The PDK used here is IHP SG13G2 with a modified .lib file: the timing, capacitance and power values were changed, while the .lef, .gds and wire RC files are unchanged. All results below are for the modified .lib, and differ from what the original PDK gives.

**src/rtl/count_write_ctrl_if.sv**
```systemverilog
// rtl/count_write_ctrl_if.sv - asynchronous host bus carrying the counter write strobes
interface count_write_ctrl_if;
  logic       cs_n;
  logic       wr_n;
  logic [1:0] addr;
  logic [7:0] data_in;

  modport master (output cs_n, output wr_n, output addr, output data_in);
  modport slave  (input  cs_n, input  wr_n, input  addr, input  data_in);
endinterface

```
**src/rtl/count_write_ctrl.sv**
```systemverilog
// rtl/count_write_ctrl.sv - bus write decoder for three counters: control words and count bytes
module count_write_ctrl #(
  parameter int SYNC_STAGES = 2
) (
  input  logic                clk,
  input  logic                rst_n,
  count_write_ctrl_if.slave   bus,
  output logic [5:0]          ctrl_word0,
  output logic [5:0]          ctrl_word1,
  output logic [5:0]          ctrl_word2,
  output logic [15:0]         count_val0,
  output logic [15:0]         count_val1,
  output logic [15:0]         count_val2,
  output logic                load0,
  output logic                load1,
  output logic                load2,
  output logic                cw_wr0,
  output logic                cw_wr1,
  output logic                cw_wr2,
  output logic                latch0,
  output logic                latch1,
  output logic                latch2
);

  typedef enum logic {LSB_WAIT = 1'b0, MSB_WAIT = 1'b1} ptr_e;

  logic [SYNC_STAGES-1:0] sync_q, sync_d;
  logic                   wr_prev_q, wr_prev_d;
  logic                   cs_hold_q, cs_hold_d;
  logic [1:0]             addr_hold_q, addr_hold_d;
  logic [7:0]             data_hold_q, data_hold_d;
  logic [5:0]             ctrl_q [3];
  logic [5:0]             ctrl_d [3];
  logic [15:0]            val_q [3];
  logic [15:0]            val_d [3];
  logic [7:0]             lsb_q [3];
  logic [7:0]             lsb_d [3];
  ptr_e                   ptr_q [3];
  ptr_e                   ptr_d [3];
  logic [2:0]             load_q, load_d, cw_q, cw_d, latch_q, latch_d;

  logic                   wr_s, fall, rise, commit;
  logic [1:0]             sc, rw;
  logic [2:0]             mode_st;

  always_comb begin
    sync_d      = {sync_q[SYNC_STAGES-2:0], bus.wr_n};
    wr_s        = sync_q[SYNC_STAGES-1];
    wr_prev_d   = wr_s;
    fall        = wr_prev_q & ~wr_s;
    rise        = ~wr_prev_q & wr_s;
    commit      = rise & ~cs_hold_q;

    cs_hold_d   = cs_hold_q;
    addr_hold_d = addr_hold_q;
    data_hold_d = data_hold_q;
    if (fall) begin
      cs_hold_d   = bus.cs_n;
      addr_hold_d = bus.addr;
      data_hold_d = bus.data_in;
    end

    for (int i = 0; i < 3; i++) begin
      ctrl_d[i] = ctrl_q[i];
      val_d[i]  = val_q[i];
      lsb_d[i]  = lsb_q[i];
      ptr_d[i]  = ptr_q[i];
    end
    load_d  = '0;
    cw_d    = '0;
    latch_d = '0;

    sc      = data_hold_q[7:6];
    rw      = data_hold_q[5:4];
    // Modes 110/111 alias onto 010/011: clear the top mode bit when both upper bits are set.
    mode_st = {data_hold_q[3] & ~data_hold_q[2], data_hold_q[2:1]};

    if (commit) begin
      if (addr_hold_q == 2'b11) begin
        if (sc != 2'b11) begin
          if (rw == 2'b00) begin
            latch_d[sc] = 1'b1;
          end else begin
            ctrl_d[sc] = {rw, mode_st, data_hold_q[0]};
            cw_d[sc]   = 1'b1;
            ptr_d[sc]  = LSB_WAIT;
            lsb_d[sc]  = 8'h00;
          end
        end
      end else begin
        case (ctrl_q[addr_hold_q][5:4])
          2'b01: begin
            val_d[addr_hold_q]  = {8'h00, data_hold_q};
            load_d[addr_hold_q] = 1'b1;
          end
          2'b10: begin
            val_d[addr_hold_q]  = {data_hold_q, 8'h00};
            load_d[addr_hold_q] = 1'b1;
          end
          2'b11: begin
            if (ptr_q[addr_hold_q] == LSB_WAIT) begin
              lsb_d[addr_hold_q] = data_hold_q;
              ptr_d[addr_hold_q] = MSB_WAIT;
            end else begin
              val_d[addr_hold_q]  = {data_hold_q, lsb_q[addr_hold_q]};
              load_d[addr_hold_q] = 1'b1;
              ptr_d[addr_hold_q]  = LSB_WAIT;
            end
          end
          default: ;
        endcase
      end
    end
  end

  always_ff @(posedge clk or negedge rst_n) begin
    if (!rst_n) begin
      sync_q      <= '1;
      wr_prev_q   <= 1'b1;
      cs_hold_q   <= 1'b0;
      addr_hold_q <= 2'b00;
      data_hold_q <= 8'h00;
      for (int i = 0; i < 3; i++) begin
        ctrl_q[i] <= 6'h00;
        val_q[i]  <= 16'h0000;
        lsb_q[i]  <= 8'h00;
        ptr_q[i]  <= LSB_WAIT;
      end
      load_q  <= '0;
      cw_q    <= '0;
      latch_q <= '0;
    end else begin
      sync_q      <= sync_d;
      wr_prev_q   <= wr_prev_d;
      cs_hold_q   <= cs_hold_d;
      addr_hold_q <= addr_hold_d;
      data_hold_q <= data_hold_d;
      for (int i = 0; i < 3; i++) begin
        ctrl_q[i] <= ctrl_d[i];
        val_q[i]  <= val_d[i];
        lsb_q[i]  <= lsb_d[i];
        ptr_q[i]  <= ptr_d[i];
      end
      load_q  <= load_d;
      cw_q    <= cw_d;
      latch_q <= latch_d;
    end
  end

  assign ctrl_word0 = ctrl_q[0];
  assign ctrl_word1 = ctrl_q[1];
  assign ctrl_word2 = ctrl_q[2];
  assign count_val0 = val_q[0];
  assign count_val1 = val_q[1];
  assign count_val2 = val_q[2];
  assign {load2, load1, load0}    = load_q;
  assign {cw_wr2, cw_wr1, cw_wr0} = cw_q;
  assign {latch2, latch1, latch0} = latch_q;

endmodule

```
**src/flat_wrapper.sv**
```systemverilog
// flat-port wrapper written by rule: the top's interface ports become plain ports
module count_write_ctrl_flat 
#(
  parameter int SYNC_STAGES = 2
)
  (clk, rst_n, ctrl_word0, ctrl_word1, ctrl_word2, count_val0, count_val1, count_val2, load0, load1, load2, cw_wr0, cw_wr1, cw_wr2, latch0, latch1, latch2, bus_cs_n, bus_wr_n, bus_addr, bus_data_in);
  count_write_ctrl_if bus_i ();
  input  logic clk;
  input  logic rst_n;
  output logic [5:0] ctrl_word0;
  output logic [5:0] ctrl_word1;
  output logic [5:0] ctrl_word2;
  output logic [15:0] count_val0;
  output logic [15:0] count_val1;
  output logic [15:0] count_val2;
  output logic load0;
  output logic load1;
  output logic load2;
  output logic cw_wr0;
  output logic cw_wr1;
  output logic cw_wr2;
  output logic latch0;
  output logic latch1;
  output logic latch2;
  input wire logic [$bits(bus_i.cs_n)-1:0] bus_cs_n;
  input wire logic [$bits(bus_i.wr_n)-1:0] bus_wr_n;
  input wire logic [$bits(bus_i.addr)-1:0] bus_addr;
  input wire logic [$bits(bus_i.data_in)-1:0] bus_data_in;
  assign bus_i.cs_n = bus_cs_n;
  assign bus_i.wr_n = bus_wr_n;
  assign bus_i.addr = bus_addr;
  assign bus_i.data_in = bus_data_in;
  count_write_ctrl #(.SYNC_STAGES(SYNC_STAGES)) u_core (.clk(clk), .rst_n(rst_n), .bus(bus_i), .ctrl_word0(ctrl_word0), .ctrl_word1(ctrl_word1), .ctrl_word2(ctrl_word2), .count_val0(count_val0), .count_val1(count_val1), .count_val2(count_val2), .load0(load0), .load1(load1), .load2(load2), .cw_wr0(cw_wr0), .cw_wr1(cw_wr1), .cw_wr2(cw_wr2), .latch0(latch0), .latch1(latch1), .latch2(latch2));
endmodule
```
**config.mk**
```make
export PLATFORM = ihp-sg13g2
export DESIGN_NAME = count_write_ctrl_flat
export DESIGN_NICKNAME = d
export VERILOG_FILES = /design/src/rtl/count_write_ctrl_if.sv /design/src/rtl/count_write_ctrl.sv /design/src/flat_wrapper.sv
export SDC_FILE = /design/constraint.sdc
export NUM_CORES = 1
export LEC_CHECK = 0
export BUFFER_PORTS_ARGS = -buffer_cell sg13g2_buf_2
export CORE_ASPECT_RATIO = 1.2
export CORE_MARGIN = 20
export CORE_UTILIZATION = 52
export CTS_BUF_LIST = sg13g2_buf_4
export DETAILED_ROUTE_END_ITERATION = 6
export LIB_FILES = /design/modified/sg13g2_stdcell_typ_1p20V_25C.lib
export PLACE_DENSITY = 0.76
export SETUP_SLACK_MARGIN = 0.05
export SLEW_MARGIN = 20
export SYNTH_ARGS = -nofsm -noshare
export SYNTH_HDL_FRONTEND = slang
export SYNTH_SLANG_ARGS = --single-unit
```
**constraint.sdc**
```tcl
create_clock -name clk -period 0.9 [get_ports clk]
set_input_delay 0.09 -clock clk [delete_from_list [all_inputs] [get_ports clk]]
set_output_delay 0.09 -clock clk [all_outputs]
set_load 0.05 [all_outputs]
```
**ihp-sg13g2_excerpts/config.mk**
```make
# Excerpt of ihp-sg13g2/config.mk
# A value set with ?= is a default, which the design's own settings replace.
export DONT_USE_CELLS += \
sg13g2_lgcp_1 \
sg13g2_sighold \
sg13g2_slgcp_1 \
sg13g2_dfrbp_2
export IO_PLACER_V ?= Metal2
export IO_PLACER_H ?= Metal3
export CORE_MARGIN ?= 17.5
export PLACE_DENSITY ?= 0.65
export MIN_ROUTING_LAYER    ?= Metal2
export MAX_ROUTING_LAYER    ?= Metal5
```
**ihp-sg13g2_excerpts/tech.lef**
```lef
# Excerpt of ihp-sg13g2/lef/sg13g2_tech.lef
LAYER Metal2
  TYPE ROUTING ;
  DIRECTION VERTICAL ;
  PITCH 0.48 ;
  WIDTH 0.20 ;
END Metal2
LAYER Metal3
  TYPE ROUTING ;
  DIRECTION HORIZONTAL ;
  PITCH 0.42 ;
  WIDTH 0.20 ;
END Metal3
LAYER Metal4
  TYPE ROUTING ;
  DIRECTION VERTICAL ;
  PITCH 0.48 ;
  WIDTH 0.20 ;
END Metal4
LAYER Metal5
  TYPE ROUTING ;
  DIRECTION HORIZONTAL ;
  PITCH 0.42 ;
  WIDTH 0.20 ;
END Metal5
# Excerpt of ihp-sg13g2/lef/sg13g2_stdcell.lef
SITE CoreSite
  CLASS CORE ;
  SIZE 0.48 BY 3.78 ;
END CoreSite
```
**ihp-sg13g2_excerpts/setRC.tcl**
```tcl
# Excerpt of ihp-sg13g2/setRC.tcl
# kohm/um and pF/um, for estimates until the routed wires are extracted.
set_layer_rc -layer Metal2 -resistance 2.53519E-03 -capacitance 1.69121E-04
set_layer_rc -layer Metal3 -resistance 1.54329E-03 -capacitance 1.82832E-04
set_layer_rc -layer Metal4 -resistance 6.31424E-04 -capacitance 1.66454E-04
set_layer_rc -layer Metal5 -resistance 6.84051E-04 -capacitance 8.57431E-05
set_wire_rc -signal -resistance 2.07259E-03 -capacitance 1.73072E-04
set_wire_rc -clock -resistance 2.48603E-03 -capacitance 1.44812E-04
```
**ihp-sg13g2_excerpts/modified/cells.lib**
```liberty
/* modified .lib (not the original values) */
/* An excerpt, not the whole library; the values are the modified ones that the flow read. Cells:
   for some kinds of gate, the type with the most total area after synthesis (run 1). Some cells of
   the worst setup path after synthesis (run 1) are included. Delay tables are given for some arcs
   of that path, cut to the rows and columns near its slews and loads. Where several tables fit an
   arc's edges, the slowest sets its delay; tables that set no delay on this path are left out. The
   other tables are samples, cut to their first index points. Everything else is left out. */
/* /design/modified/sg13g2_stdcell_typ_1p20V_25C.lib (modified) */
library (sg13g2_stdcell_typ_1p20V_25C) {
  delay_model : table_lookup;
  capacitive_load_unit (1,pf);
  leakage_power_unit : "1pW";
  time_unit : "1ns";
  voltage_unit : "1V";
  input_threshold_pct_fall : 50;
  input_threshold_pct_rise : 50;
  nom_voltage : 1.2;
  output_threshold_pct_fall : 50;
  output_threshold_pct_rise : 50;
  slew_lower_threshold_pct_fall : 20;
  slew_lower_threshold_pct_rise : 20;
  slew_upper_threshold_pct_fall : 80;
  slew_upper_threshold_pct_rise : 80;
  power_lut_template (POWER_7x7ds1) {
    variable_1 : input_transition_time;
    variable_2 : total_output_net_capacitance;
  }
  lu_table_template (TIMING_DELAY_7x7ds1) {
    variable_1 : input_net_transition;
    variable_2 : total_output_net_capacitance;
  }
  power_lut_template (passive_POWER_7x1ds1) {
    variable_1 : input_transition_time;
  }
  cell (sg13g2_a21o_1) {
    area : 12.7008;
    cell_leakage_power : 125.054;
    pin (X) {
      direction : "output";
      function : "((A1*A2)+B1)";
    }
    pin (A1) {
      direction : "input";
      capacitance : 0.00236429;
    }
    pin (A2) {
      direction : "input";
      capacitance : 0.00244239;
    }
    pin (B1) {
      direction : "input";
      capacitance : 0.00228952;
    }
  }
  cell (sg13g2_a22oi_1) {
    area : 10.8486;
    pin (Y) {
      direction : "output";
      function : "!((A1*A2)+(B1*B2))";
      timing () {
        related_pin : "B1";
        timing_sense : negative_unate;
        timing_type : combinational;
        when : "(A1 * !A2)";
        cell_fall (TIMING_DELAY_7x7ds1) {
          index_1 ("0.0186, 0.0966, 0.174");
          index_2 ("0.001, 0.0234, 0.039");
          values ( \
            "0.0357534, 0.120596, 0.178762", \
            "0.0592172, 0.154495, 0.213339", \
            "0.0734821, 0.183234, 0.244825" \
          );
        }
      }
    }
    pin (A1) {
      direction : "input";
      capacitance : 0.00270014;
    }
    pin (A2) {
      direction : "input";
      capacitance : 0.00269325;
    }
    pin (B1) {
      direction : "input";
      capacitance : 0.00264295;
    }
    pin (B2) {
      direction : "input";
      capacitance : 0.00262339;
    }
  }
  cell (sg13g2_and2_1) {
    area : 9.072;
    cell_leakage_power : 130.73;
    pin (X) {
      direction : "output";
      function : "(A*B)";
    }
    pin (A) {
      direction : "input";
      capacitance : 0.00282224;
    }
    pin (B) {
      direction : "input";
      capacitance : 0.00281509;
    }
  }
  cell (sg13g2_and4_1) {
    area : 14.5152;
    pin (X) {
      direction : "output";
      function : "(A*B*C*D)";
      timing () {
        related_pin : "B";
        timing_sense : positive_unate;
        timing_type : combinational;
        cell_rise (TIMING_DELAY_7x7ds1) {
          index_1 ("0.0186, 0.0966, 0.174");
          index_2 ("0.001, 0.0234, 0.039");
          values ( \
            "0.121204, 0.200257, 0.242975", \
            "0.149194, 0.228518, 0.271684", \
            "0.171532, 0.252244, 0.295586" \
          );
        }
      }
    }
    pin (A) {
      direction : "input";
      capacitance : 0.00263044;
    }
    pin (B) {
      direction : "input";
      capacitance : 0.00277033;
    }
    pin (C) {
      direction : "input";
      capacitance : 0.00276522;
    }
    pin (D) {
      direction : "input";
      capacitance : 0.00277406;
    }
  }
  cell (sg13g2_buf_1) {
    area : 7.2576;
    cell_leakage_power : 79.4282;
    pin (X) {
      direction : "output";
      function : "A";
    }
    pin (A) {
      direction : "input";
      capacitance : 0.00208232;
    }
  }
  cell (sg13g2_buf_2) {
    area : 9.072;
    pin (X) {
      direction : "output";
      function : "A";
      timing () {
        related_pin : "A";
        timing_sense : positive_unate;
        timing_type : combinational;
        cell_fall (TIMING_DELAY_7x7ds1) {
          index_1 ("0.0186, 0.0966, 0.174");
          index_2 ("0.001, 0.0468, 0.078");
          values ( \
            "0.0427334, 0.0857976, 0.110394", \
            "0.0681301, 0.112104, 0.13676", \
            "0.0848274, 0.130135, 0.154898" \
          );
        }
      }
    }
    pin (A) {
      direction : "input";
      capacitance : 0.00240972;
    }
  }
  cell (sg13g2_dfrbpq_1) {
    area : 48.9888;
    cell_leakage_power : 403.308;
    pin (Q) {
      direction : "output";
      function : "IQ";
      timing () {
        related_pin : "CLK";
        timing_sense : non_unate;
        timing_type : rising_edge;
        cell_rise (TIMING_DELAY_7x7ds1) {
          index_1 ("0.0186, 0.0966");
          index_2 ("0.039, 0.0648");
          values ( \
            "0.22779, 0.289598", \
            "0.260695, 0.322196" \
          );
        }
      }
    }
    pin (CLK) {
      direction : "input";
      capacitance : 0.00307434;
      internal_power () {
        rise_power (passive_POWER_7x1ds1) {
          index_1 ("0.0186, 0.0966, 0.174");
          values ( \
            "0.0121515, 0.0117266, 0.0117556" \
          );
        }
      }
    }
    pin (D) {
      direction : "input";
      capacitance : 0.00157578;
    }
    pin (RESET_B) {
      direction : "input";
      capacitance : 0.00564619;
    }
    ff (IQ,IQN) {
      clear : "RESET_B'";
      clocked_on : "CLK";
      next_state : "D";
    }
  }
  cell (sg13g2_inv_1) {
    area : 5.4432;
    cell_leakage_power : 52.9227;
    pin (Y) {
      direction : "output";
      function : "!(A)";
      timing () {
        related_pin : "A";
        timing_sense : negative_unate;
        timing_type : combinational;
        cell_rise (TIMING_DELAY_7x7ds1) {
          index_1 ("0.0186, 0.0966, 0.174");
          index_2 ("0.001, 0.0234, 0.039");
          values ( \
            "0.0141896, 0.0585789, 0.0884145", \
            "0.027485, 0.0878915, 0.118916", \
            "0.0341269, 0.111111, 0.145754" \
          );
        }
      }
    }
    pin (A) {
      direction : "input";
      capacitance : 0.00235131;
    }
  }
  cell (sg13g2_mux2_1) {
    area : 18.144;
    cell_leakage_power : 206.925;
    pin (X) {
      direction : "output";
      function : "(!S*A0)+(S*A1)";
      timing () {
        related_pin : "A1";
        timing_sense : positive_unate;
        timing_type : combinational;
        cell_rise (TIMING_DELAY_7x7ds1) {
          index_1 ("0.0186, 0.0966");
          index_2 ("0.001, 0.0234");
          values ( \
            "0.048825, 0.0971401", \
            "0.0705408, 0.119936" \
          );
        }
      }
      internal_power () {
        related_pin : "S";
        rise_power (POWER_7x7ds1) {
          index_1 ("0.0186, 0.0966, 0.174");
          index_2 ("0.001, 0.0234");
          values ( \
            "0.00735218, 0.00766047", \
            "0.0072782, 0.00757085", \
            "0.00725293, 0.00748823" \
          );
        }
      }
    }
    pin (A0) {
      direction : "input";
      capacitance : 0.00222444;
    }
    pin (A1) {
      direction : "input";
      capacitance : 0.00230769;
    }
    pin (S) {
      direction : "input";
      capacitance : 0.00404025;
    }
  }
  cell (sg13g2_nand2_1) {
    area : 7.2576;
    cell_leakage_power : 79.6207;
    pin (Y) {
      direction : "output";
      function : "!(A*B)";
      timing () {
        related_pin : "B";
        timing_sense : negative_unate;
        timing_type : combinational;
        cell_rise (TIMING_DELAY_7x7ds1) {
          index_1 ("0.0186, 0.0966");
          index_2 ("0.001, 0.0234");
          values ( \
            "0.0270087, 0.0920417", \
            "0.0532813, 0.136142" \
          );
        }
      }
    }
    pin (A) {
      direction : "input";
      capacitance : 0.00288593;
    }
    pin (B) {
      direction : "input";
      capacitance : 0.00297812;
    }
  }
  cell (sg13g2_nor2_1) {
    area : 7.2576;
    cell_leakage_power : 73.8019;
    pin (Y) {
      direction : "output";
      function : "!(A+B)";
      timing () {
        related_pin : "A";
        timing_sense : negative_unate;
        timing_type : combinational;
        cell_rise (TIMING_DELAY_7x7ds1) {
          index_1 ("0.0186, 0.0966, 0.174");
          index_2 ("0.001, 0.0234, 0.039");
          values ( \
            "0.0377531, 0.155625, 0.236426", \
            "0.0590495, 0.183636, 0.264709", \
            "0.0706212, 0.208076, 0.290183" \
          );
        }
      }
    }
    pin (A) {
      direction : "input";
      capacitance : 0.0022501;
    }
    pin (B) {
      direction : "input";
      capacitance : 0.0021601;
    }
  }
  cell (sg13g2_o21ai_1) {
    area : 9.072;
    cell_leakage_power : 84.8488;
    pin (Y) {
      direction : "output";
      function : "!((A1+A2)*B1)";
      timing () {
        related_pin : "A1";
        timing_sense : negative_unate;
        timing_type : combinational;
        cell_rise (TIMING_DELAY_7x7ds1) {
          index_1 ("0.0186, 0.0966, 0.174");
          index_2 ("0.001, 0.0234, 0.039");
          values ( \
            "0.0641678, 0.214682, 0.317745", \
            "0.0915344, 0.245791, 0.349125", \
            "0.109329, 0.272414, 0.376127" \
          );
        }
      }
      internal_power () {
        related_pin : "B1";
        rise_power (POWER_7x7ds1) {
          index_1 ("0.0186, 0.0966");
          index_2 ("0.001, 0.0234, 0.039");
          values ( \
            "0.00177792, 0.00231708, 0.00230907", \
            "0.00161691, 0.00206929, 0.0021102" \
          );
        }
      }
    }
    pin (A1) {
      direction : "input";
      capacitance : 0.00367499;
    }
    pin (A2) {
      direction : "input";
      capacitance : 0.00364125;
    }
    pin (B1) {
      direction : "input";
      capacitance : 0.0034985;
    }
  }
  cell (sg13g2_or3_1) {
    area : 12.7008;
    cell_leakage_power : 101.196;
    pin (X) {
      direction : "output";
      function : "(A+B+C)";
      timing () {
        related_pin : "A";
        timing_sense : positive_unate;
        timing_type : combinational;
        cell_rise (TIMING_DELAY_7x7ds1) {
          index_1 ("0.0186, 0.0966, 0.174");
          index_2 ("0.001, 0.0234, 0.039");
          values ( \
            "0.0387338, 0.0793182, 0.105544", \
            "0.0632652, 0.104086, 0.130288", \
            "0.0799434, 0.12142, 0.147599" \
          );
        }
      }
    }
    pin (A) {
      direction : "input";
      capacitance : 0.002698;
    }
    pin (B) {
      direction : "input";
      capacitance : 0.00262874;
    }
    pin (C) {
      direction : "input";
      capacitance : 0.0024992;
    }
  }
}
```
Results with the modified .lib:
Cells and area after synthesis (run 1), for the excerpt's cell types

Cells by type:

| cell             | count | area of all instances (um^2) |
|---|---|---|
| dfrbpq_1         | 116   | 5,682.7 |
| mux2_1           | 51    | 925.3 |
| o21ai_1          | 58    | 526.2 |
| nand2_1          | 58    | 420.9 |
| a21o_1           | 25    | 317.5 |
| inv_1            | 46    | 250.4 |
| buf_1            | 27    | 196.0 |
| buf_2            | 14    | 127.0 |
| and2_1           | 11    | 99.8 |
| nor2_1           | 13    | 94.3 |
| and4_1           | 6     | 87.1 |
| a22oi_1          | 3     | 32.5 |
| or3_1            | 1     | 12.7 |
| other types (18) | 104   | 1,224.7 |
| total            | 533   | 9,997.2 |

Cell delays on the worst setup path before layout (run 1)

No wires, ideal clock.

Path kind: reg2reg
Launch clock arrival: 0.0000 ns

Arcs:

| cell     | pins     | edge in and out | slew at the input (ns) | fanout | output load (pF) | cell delay (ns) |
|---|---|---|---|---|---|---|
| dfrbpq_1 | CLK -> Q | rise -> rise    | 0.0000                 | 2      | 0.0524           | 0.2522 |
| buf_2    | A -> X   | rise -> rise    | 0.1888                 | 9      | 0.0249           | 0.1115 |
| mux2_1   | A1 -> X  | rise -> rise    | 0.0465                 | 2      | 0.0059           | 0.0672 |
| a22oi_1  | B1 -> Y  | rise -> fall    | 0.0291                 | 1      | 0.0024           | 0.0442 |
| buf_2    | A -> X   | fall -> fall    | 0.0654                 | 9      | 0.0221           | 0.0780 |
| nand2_1  | B -> Y   | fall -> rise    | 0.0331                 | 2      | 0.0059           | 0.0469 |
| and4_1   | B -> X   | rise -> rise    | 0.0446                 | 1      | 0.0024           | 0.1357 |
| buf_2    | A -> X   | rise -> rise    | 0.0352                 | 6      | 0.0239           | 0.0695 |
| buf_4    | A -> X   | rise -> rise    | 0.0420                 | 10     | 0.0383           | 0.0798 |
| mux2_1   | S -> X   | rise -> fall    | 0.0386                 | 1      | 0.0016           | 0.0983 |

Arrival: 0.9832 ns
Data required time: 0.7978 ns
Path slack: -0.1854 ns

Results with the modified .lib:
==> flow_metrics.py, run 1 <==
metrics = {
    "run_status": {
        "status": "complete, but fails checks",
        "violations": "max-fanout violations, negative setup slack",
    },
    "worst_setup_path": {
        "worstPathArrival_ns": 1.23,
        "r2r_cells": 9,
        "path_depth": 9,
        "cp.buffers_inverters": 4,
        "endpoint": "u_core.count_val2[8]",
        "path_cells": "buf_8 -> nor2b_2 -> a22oi_1 -> buf_2 -> nand2_2 -> buf_1 -> and4_1 -> buf_2 -> mux2_1",
        "regToRegStartpoint": "u_core.addr_hold_q[1]",
        "start_kind": "flop",
        "worst_path_dominant_cell_family": "simple AND/OR/NAND/NOR gates",
        "cp_slowest_stage_delay_ns": 0.18,
        "worstPathMaxFanout": 5,
        "crit_slowest_cell": "and4_1",
        "cp-end-kind": "flop",
        "crit_top_cell": "buf_2",
        "setup.worst_path.start": "u_core.addr_hold_q[1]",
        "r2r_end": "u_core.count_val2[8]",
        "crit_required_ns": 1.04,
        "r2r_slack_ns": -0.19,
        "crit_type": "reg2reg",
    },
    "global_route": {
        "grt_pass1_wl_um": 35250,
        "antenna_found_initial": 0,
        "grt_pass1_vias": 5006,
        "grt_overflow": 0,
        "grt_max_degree": 17,
        "gr-usage-all-layers_pct": 9.806,
    },
    "clock_network": {
        "clockRootBuffer": "buf_4",
        "insertion_delay_ns": 0.25,
        "clk_pin_slew_worst_paths_ns": 0.03,
        "cts_tree": "built",
        "cts_max_path_buffers": 3,
        "clock_sinks": 116,
        "numCtsBuffers": 49,
        "htree_levels": 5,
    },
    "sta": {
        "holdWs_ns": 0.01407,
        "drv_fanout": 1,
        "slew_headroom_pct": 92.46,
        "max_freq_ghz": 0.9191,
        "fin_skew_ns": 0.01263,
        "worst_slack_ns": -0.1881,
        "worstMarginPinSlew_ns": 0.1891,
        "setup_viol": 79,
        "finalCritPeriodShare_pct": 120.9,
        "rsz0062_at_grt": "yes",
        "setup_tns_ns": -11.43,
        "finalHoldViolations": 0,
        "drv_slew": 0,
        "fin_crit_ns": 1.088,
    },
    "final_layout": {
        "utilization_pct": 70.75,
        "syn_to_final_growth_pct": 31.71,
        "nets": 822,
        "multiInputGateArea_sq_um": 3560,
        "fin_cells": 818,
        "n_fill_cell": 791,
        "seqCellArea_sq_um": 5697,
        "finalInstanceArea_sq_um": 13170,
        "n_antenna_cell": 0,
        "final_layout_size_suffix_gt1_share_pct": 31.91,
    },
    "drt": {
        "drt-initial-drc-count": 365,
        "drt_wl_total_um": 24260,
        "vias": 5204,
        "postRouteAntennaNets": 0,
        "drc_errors": 0,
        "vias_per_cell": 6.362,
        "routed.top_layer": "Metal5",
        "dr_wl_metal4_um": 2117,
        "wire_per_inst_um": 29.65,
        "wl_metal2_um": 12810,
        "drt_pass1_iterations": 5,
        "wl_metal3_um": 9265,
    },
    "synth": {
        "synth_common_cells": "116 x dfrbpq_1, 58 x nand2_1, 58 x o21ai_1",
        "ys_seq_area_share_pct": 56.84,
        "synth_most_common_cell": "dfrbpq_1",
        "synth_top_area_cell": "dfrbpq_1",
        "synth_flop_cell": "dfrbpq_1",
        "synth_top_cell_area_share_pct": 56.84,
        "synth_area_sq_um": 9997,
        "syn_area_per_cell_sq_um": 18.76,
        "ys_types": 31,
        "syn_nets": 547,
        "synthTopCellsByArea": "dfrbpq_1 57%, mux2_1 9.3%, o21ai_1 5.3%, nand2_1 4.2%, a21o_1 3.2%",
        "ys_ff_latch": 116,
        "syn_inst": 533,
        "yosys_warnings": 1,
    },
    "placement": {
        "placed_cell_area_sq_um": 11440,
        "port_buffers": 88,
        "post-place-ws_ns": -0.1971,
        "place.gp.congestion": 0.5486,
        "dp_hpwl_um": 16760,
        "dp.cells": 700,
    },
    "power_and_ir_drop": {
        "power.total_mw": 14.04,
        "p_int_mw": 10.73,
        "p_sw_mw": 3.311,
        "vdd_drop_max_v": 0.02101,
        "pwr-share-seq_pct": 62.5,
        "power.leakage_nw": 354.3,
        "p_comb_share_pct": 15.7,
        "clkPwrFrac_pct": 21.8,
        "p_sw_share_pct": 23.59,
        "powerDensity_nw_per_um2": 1066,
    },
    "floorplan": {
        "rows": 39,
        "tapCellCount": 0,
        "die_area_sq_um": 31960,
        "initial_core_util_pct": 53.72,
        "design.portCount": 89,
        "coreArea_sq_um": 18610,
        "die_x_um": 166.6,
        "die_y_um": 191.9,
    },
    "hold_path": {
        "hold_path.class": "in2reg",
        "min-delay-start": "bus_data_in[3]",
        "holdPathStages": 3,
    },
    "job": {
        "cap_violations": 0,
    },
}
## cell type report
cell class	count	share of cell area, %
sequential	116	43.27
multi-input combinational	317	27.04
timing repair buffer	278	21.03
inverter	46	1.943
clock buffer	61	6.725
## worst reg2reg max path: cells and delay by family (launching register included)
family / cells / stage delay, ns
AOI/OAI and AO/OA: 1 / 0.14
DFF: 1 / 0.17
buffers and inverters: 4 / 0.27
and+or+nand+nor: 3 / 0.31
muxes: 1 / 0.11
## registers in the layout, summed over array words and instances (netlist names)
| register | cells |
|---|---|
| u_core.lsb_q | 24 |
| u_core.count_val0 | 16 |
| u_core.count_val1 | 16 |
| u_core.count_val2 | 16 |
| u_core.data_hold_q | 8 |
| u_core.ctrl_word0 | 6 |
| u_core.ctrl_word1 | 6 |
| u_core.ctrl_word2 | 6 |
| u_core.cw_q | 3 |
| u_core.latch_q | 3 |
| u_core.load_q | 3 |
| u_core.ptr_q | 3 |
| u_core.addr_hold_q | 2 |
| u_core.sync_q | 2 |
| u_core.cs_hold_q | 1 |
| u_core.wr_prev_q | 1 |
## cells by family after synthesis
| family | Yosys count | synth area share, % |
|---|---|---|
| AND/OR/NAND/NOR | 158 | 14.19 |
| AO/OA/AOI/OAI | 108 | 11.36 |
| buffers and inverters | 100 | 8.349 |
| flip-flops | 116 | 56.84 |
| multiplexers | 51 | 9.256 |
## worst min path at each step
stage                                  to  slack (ns)
CTS                 u_core.data_hold_q[3]       0.001
floorplan                u_core.sync_q[0]        0.13
global route         u_core.count_val1[6]       0.001
finish              u_core.data_hold_q[3]        0.01
detailed placement       u_core.sync_q[1]        0.16
global placement         u_core.sync_q[1]        0.16
## layout by cell type, fill, tap and decap left out, drive strengths merged
cell type / instances
buf: 329
a21o: 25
inv: 46
nand3b: 2
nor3: 1
nor2b: 7
nand2: 60
nand3: 21
dlygate4sd3: 10
dfrbpq: 116
nand4: 20
and3: 5
or3: 1
nand2b: 5
and4: 6
or2: 2
o21ai: 58
a22oi: 3
nor2: 14
a221oi: 10
mux2: 51
and2: 11
nor4: 3
a21oi: 12
## metal layers
layer   GRT usage, %  vias up
Metal1             -     2473
Metal4         1.208       12
Metal5             0        -
Metal2         26.43     2402
Metal3         13.44      317
## power by group through the flow
stage / Sequential, mW / Combinational, mW / Clock [mW]
after floorplan: 9.30 / 0.797 / 0
after global placement: 8.80 / 1.93 / 0
after detailed placement: 8.82 / 1.97 / 0
after CTS: 8.76 / 2.10 / 3.03
after global routing: 8.82 / 2.36 / 3.34
final: 8.77 / 2.21 / 3.05
## what timing repair did
item	4_1_cts	5_1_grt
setup endpoints to repair	98	103
hold buffers	10	0
hold endpoints to repair	10	0
pin swaps	28	26
resized for setup	52	20
setup buffers	29	18
gates cloned	0	0
Power figures use the tool's default switching activity.
==> inputs of run 2 (changes only) <==
--- a/config.mk
+++ b/config.mk
@@ -5,7 +5,7 @@
 export SDC_FILE = /design/constraint.sdc
 export NUM_CORES = 1
 export LEC_CHECK = 0
-export BUFFER_PORTS_ARGS = -buffer_cell sg13g2_buf_2
+export BUFFER_PORTS_ARGS = -buffer_cell sg13g2_buf_4
 export CORE_ASPECT_RATIO = 1.2
 export CORE_MARGIN = 20
 export CORE_UTILIZATION = 52
Results with the modified .lib:
==> run 2 against run 1 <==
Net effect: the run still ends with max-fanout violations, negative setup slack unresolved; design area increased by 5.4%; cell count increased by 2.7%; total power increased by 1.7%; die area unchanged; clock skew decreased by 0.0011 ns; hold slack improved by 0.037 ns; sequential power about the same; critical path type unchanged; critical endpoint is now u_core.ptr_q[2]; highest routed layer unchanged.
==> flow_metrics.py, run 2 (synthesis results as in run 1) <==
metrics = {
    "worst_setup_path": {
        "cp-end-kind": "flop",
        "worstPathMaxFanout": 5,
        "worstPathArrival_ns": 1.29,
        "crit_type": "reg2reg",
        "start_kind": "flop",
        "crit_required_ns": 1.04,
    },
    "drt": {
        "vias": 5479,
        "wire_per_inst_um": 31.45,
        "vias_per_cell": 6.523,
        "drt_wl_total_um": 26420,
        "drt_pass1_iterations": 5,
        "drt-initial-drc-count": 524,
        "drc_errors": 0,
        "postRouteAntennaNets": 0,
    },
    "global_route": {
        "grt_max_degree": 17,
        "antenna_found_initial": 0,
        "grt_pass1_wl_um": 36290,
        "gr-usage-all-layers_pct": 10.11,
        "grt_overflow": 0,
        "grt_pass1_vias": 4983,
    },
    "run_status": {
        "status": "complete, but fails checks",
        "violations": "max-fanout violations, negative setup slack",
    },
    "sta": {
        "rsz0062_at_grt": "yes",
        "drv_slew": 0,
        "setup_viol": 100,
        "drv_fanout": 1,
        "max_freq_ghz": 0.8734,
        "fin_crit_ns": 1.145,
        "finalHoldViolations": 0,
        "holdWs_ns": 0.05074,
        "slew_headroom_pct": 90.01,
        "finalCritPeriodShare_pct": 127.2,
        "worstMarginPinSlew_ns": 0.2505,
        "fin_skew_ns": 0.01153,
        "worst_slack_ns": -0.2449,
    },
    "power_and_ir_drop": {
        "vdd_drop_max_v": 0.01618,
        "power.leakage_nw": 333.2,
        "p_comb_share_pct": 16.8,
        "clkPwrFrac_pct": 21.5,
        "pwr-share-seq_pct": 61.7,
        "power.total_mw": 14.27,
        "p_sw_mw": 3.430,
        "powerDensity_nw_per_um2": 1028,
        "p_int_mw": 10.84,
        "p_sw_share_pct": 24.03,
    },
    "floorplan": {
        "rows": 39,
        "die_area_sq_um": 31960,
        "tapCellCount": 0,
        "initial_core_util_pct": 53.72,
        "design.portCount": 89,
        "die_y_um": 191.9,
        "coreArea_sq_um": 18610,
        "die_x_um": 166.6,
    },
    "hold_path": {
        "hold_path.class": "in2async",
    },
    "final_layout": {
        "utilization_pct": 74.60,
        "max_flop_register": "u_core.lsb_q",
        "syn_to_final_growth_pct": 38.87,
        "nets": 843,
        "final_layout_size_suffix_gt1_share_pct": 30.95,
        "largest_reg_flops": 24,
        "n_antenna_cell": 0,
        "final_common_cell": "buf_4",
        "final_cell_mix": "159 x buf_4, 134 x buf_1, 108 x dfrbpq_1, 58 x o21ai_1, 50 x mux2_1",
    },
    "clock_network": {
        "htree_levels": 5,
        "cts_tree": "built",
        "clk_pin_slew_worst_paths_ns": 0.03,
        "insertion_delay_ns": 0.25,
        "numCtsBuffers": 49,
        "cts_max_path_buffers": 3,
        "clockRootBuffer": "buf_4",
        "clock_sinks": 116,
    },
    "placement": {
        "post-place-ws_ns": -0.1896,
        "place.gp.congestion": 0.5492,
        "dp_hpwl_um": 16930,
        "port_buffers": 88,
    },
    "job": {
        "cap_violations": 0,
    },
}
-- run 2: power by group through the flow --
stage | Clock, mW | Sequential (mW) | Combinational [mW]
detailed placement | 0 | 8.84 | 2.06
finish | 3.07 | 8.80 | 2.40
global route | 3.29 | 8.85 | 2.54
global placement | 0 | 8.82 | 2.03
CTS | 3.02 | 8.79 | 2.20
floorplan | 0 | 9.30 | 0.797
-- run 2: cell type report --
| type | instances | area (sq um) |
|---|---|---|
| Inverter | 46 | 263.1 |
| Timing Repair Buffer | 299 | 3453 |
| Sequential cell | 116 | 5697 |
| Clock inverter | 1 | 5.443 |
| Fill cell | 731 | 4727 |
| Multi-Input combinational cell | 317 | 3580 |
| Clock buffer | 61 | 885.4 |
-- run 2: worst paths after layout --
path                                            from              endpoint  slack, ns  depth (start not counted)
worst max-delay path            u_core.ctrl_word0[5]       u_core.ptr_q[2]      -0.24                          7
worst min-delay path                           rst_n  u_core.count_val2[8]       0.05                          2
worst max register to register  u_core.ctrl_word0[5]       u_core.ptr_q[2]      -0.24                          7
worst min register to register      u_core.sync_q[0]      u_core.sync_q[1]       0.17                          0
max in group asynchronous                      rst_n        u_core.cw_q[1]       0.57                          3
min in group clk                    u_core.sync_q[0]      u_core.sync_q[1]       0.17                          0
-- run 2: through the flow --
stage | TNS [ns] | cells | cell area (sq um)
2_1_floorplan | -2.507 | 533 | 10140
3_3_place_gp | -7.835 | 710 | 11940
3_5_place_dp | -10.53 | 710 | 11940
4_1_cts | -6.693 | 814 | 13480
5_1_grt | -20.35 | 840 | 13880
6_report | -16.78 | 840 | 13880
-- run 2: worst max-delay path: stages (launching register included) --
cell,delay [ns]
dfrbpq_2,0.18
buf_4,0.08
nand3b_1,0.12
a21o_1,0.15
nand3_1,0.09
buf_2,0.09
nand4_1,0.17
and4_1,0.15
-- run 2: per-layer routing --
metal / GRT usage, % / wire, um
Metal5: 0 / 72
Metal2: 27.56 / 13200
Metal3: 13.61 / 9660
Metal4: 1.251 / 3493
-- run 2: what timing repair did --
item,CTS,global route
hold buffers,11,1
endpoints found under the hold margin,11,1
setup buffers,31,26
setup endpoints to repair,101,102
resized for setup,44,42
pin swaps,38,19
==> inputs of run 3 (changes only) <==
--- a/config.mk
+++ b/config.mk
@@ -12,7 +12,7 @@
 export CTS_BUF_LIST = sg13g2_buf_4
 export DETAILED_ROUTE_END_ITERATION = 6
 export LIB_FILES = /design/modified/sg13g2_stdcell_typ_1p20V_25C.lib
-export PLACE_DENSITY = 0.76
+export PLACE_DENSITY_LB_ADDON = 0.25
 export SETUP_SLACK_MARGIN = 0.05
 export SLEW_MARGIN = 20
 export SYNTH_ARGS = -nofsm -noshare
Results with the modified .lib:
==> run 3 against run 2 <==
Net effect: hold slack better by 0.027 ns; total power is 0.78% lower; non-clock buffer count down 16; via count decreased by 5.8%; combinational power decreased by 3%; critical path depth is 4 higher; global-route usage decreased by 0.31 points; design area fell by 1.0%; fmax up 0.75%; first-iteration DRC count decreased by 25%; cell count fell by 1.9%; the run still ends with max-fanout violations, negative setup slack unresolved; register-to-register slack barely moved.
==> flow_metrics.py, run 3 (synthesis results as in run 1) <==
metrics = {
    "final_layout": {
        "n_antenna_cell": 0,
        "finalInstanceArea_sq_um": 13740,
        "max_flop_register": "u_core.lsb_q",
        "n_fill_cell": 761,
        "final_common_cell": "buf_4",
        "syn_to_final_growth_pct": 37.44,
        "final_layout_size_suffix_gt1_share_pct": 31.07,
        "largest_reg_flops": 24,
        "nets": 827,
        "utilization_pct": 73.83,
        "final_cell_mix": "156 x buf_4, 117 x buf_1, 109 x dfrbpq_1, 58 x o21ai_1, 51 x mux2_1",
    },
    "sta": {
        "setup_viol": 96,
        "finalCritPeriodShare_pct": 126.3,
        "max_freq_ghz": 0.8799,
        "drv_fanout": 1,
        "fin_crit_ns": 1.136,
        "fin_skew_ns": 0.01628,
        "worstMarginPinSlew_ns": 0.2663,
        "worst_slack_ns": -0.2364,
        "finalHoldViolations": 0,
        "drv_slew": 0,
        "rsz0062_at_grt": "yes",
        "slew_headroom_pct": 89.38,
    },
    "clock_network": {
        "cts_max_path_buffers": 3,
        "cts_tree": "built",
        "clk_pin_slew_worst_paths_ns": 0.03,
        "insertion_delay_ns": 0.26,
        "htree_levels": 5,
        "clockRootBuffer": "buf_4",
        "numCtsBuffers": 49,
        "clock_sinks": 116,
    },
    "floorplan": {
        "design.portCount": 89,
        "die_area_sq_um": 31960,
        "die_y_um": 191.9,
        "die_x_um": 166.6,
        "initial_core_util_pct": 53.72,
        "tapCellCount": 0,
        "coreArea_sq_um": 18610,
        "rows": 39,
    },
    "global_route": {
        "grt_overflow": 0,
        "gr-usage-all-layers_pct": 9.800,
        "grt_pass1_wl_um": 35500,
        "antenna_found_initial": 0,
        "grt_max_degree": 17,
        "grt_pass1_vias": 5084,
    },
    "power_and_ir_drop": {
        "vdd_drop_max_v": 0.02321,
        "power.leakage_nw": 334.6,
        "powerDensity_nw_per_um2": 1031,
    },
    "drt": {
        "drt_wl_total_um": 24070,
        "vias_per_cell": 6.266,
        "wire_per_inst_um": 29.21,
        "drc_errors": 0,
        "postRouteAntennaNets": 0,
        "vias": 5163,
        "drt_pass1_iterations": 4,
        "drt-initial-drc-count": 392,
    },
    "placement": {
        "place.gp.congestion": 0.5503,
        "placed_cell_area_sq_um": 11870,
        "dp_hpwl_um": 16850,
        "port_buffers": 88,
    },
    "worst_setup_path": {
        "cp-end-kind": "flop",
        "worstPathMaxFanout": 6,
        "start_kind": "flop",
        "r2r_cells": 11,
        "worstPathArrival_ns": 1.28,
        "crit_type": "reg2reg",
        "crit_required_ns": 1.05,
    },
    "job": {
        "cap_violations": 0,
    },
    "hold_path": {
        "hold_path.class": "in2async",
    },
    "run_status": {
        "violations": "max-fanout violations, negative setup slack",
        "status": "complete, but fails checks",
    },
}
run 3: cell types whose count changed in the layout (fill, tap and decap cells not counted), sizes merged:
cell / before / now
buf: 348 / 332
run 3: metal layers:
layer   global-route usage, %  vias to the layer above  wire [um]
Metal5                      0                        -         31
Metal4                 0.3595                        2       1828
Metal3                  14.79                      258       9966
Metal2                  25.43                     2420      12240
Metal1                      -                     2483          -
run 3: area by class of cell:
type | count | area (sq um) | area share (%)
clock inverter | 1 | 5.443 | 0.03961
clock buffer | 61 | 885.4 | 6.444
inverter | 46 | 259.5 | 1.888
multi-input combinational | 317 | 3565 | 25.95
sequential | 116 | 5695 | 41.45
timing repair buffer | 283 | 3329 | 24.23
run 3: path summary, 6_finish.rpt:
path	startpoint	slack, ns	end
min reg2reg	u_core.sync_q[0]	0.17	u_core.sync_q[1]
min	rst_n	0.08	u_core.ctrl_word1[0]
max in group asynchronous	rst_n	0.57	u_core.count_val2[7]
max reg2reg	u_core.addr_hold_q[1]	-0.24	u_core.ptr_q[0]
max	u_core.addr_hold_q[1]	-0.24	u_core.ptr_q[0]
min in group clk	u_core.sync_q[0]	0.17	u_core.sync_q[1]
run 3: what timing repair did:
item	4_1_cts	5_1_grt
gates cloned	0	0
endpoints found under the setup margin	99	98
hold endpoints to repair	12	0
pin swaps	14	37
hold buffers	12	0
setup buffers	19	28
gates resized for setup	39	38
run 3: critical path, cell delays in order, from the launching register on:
cell      delay [ns]
dfrbpq_2        0.18
buf_8           0.05
buf_2           0.06
nand4_1         0.18
nand3_1         0.11
buf_1           0.06
buf_2           0.06
buf_8           0.05
buf_1           0.05
buf_1           0.05
and3_1          0.10
a21o_1          0.06
run 3: report_power, final:
part / switching, mW / internal (mW) / total, mW
logic: 1.53 / 0.784 / 2.32
registers: 0.233 / 8.54 / 8.78
clock network: 1.57 / 1.51 / 3.07
total: 3.33 / 10.8 / 14.2
run 3: through the flow:
stage	total power [mW]	TNS (ns)	setup slack (ns)	hold WS, ns	instances
after floorplan	10.10	-2.507	-0.07164	0.1306	533
after global routing	14.65	-20.72	-0.3137	0.05870	824
after global placement	10.85	-9.115	-0.1767	0.1596	703
after detailed placement	10.90	-12.51	-0.2171	0.1672	703
after CTS	14.02	-7.418	-0.1430	0.07153	796
final	14.16	-14.42	-0.2364	0.07807	824
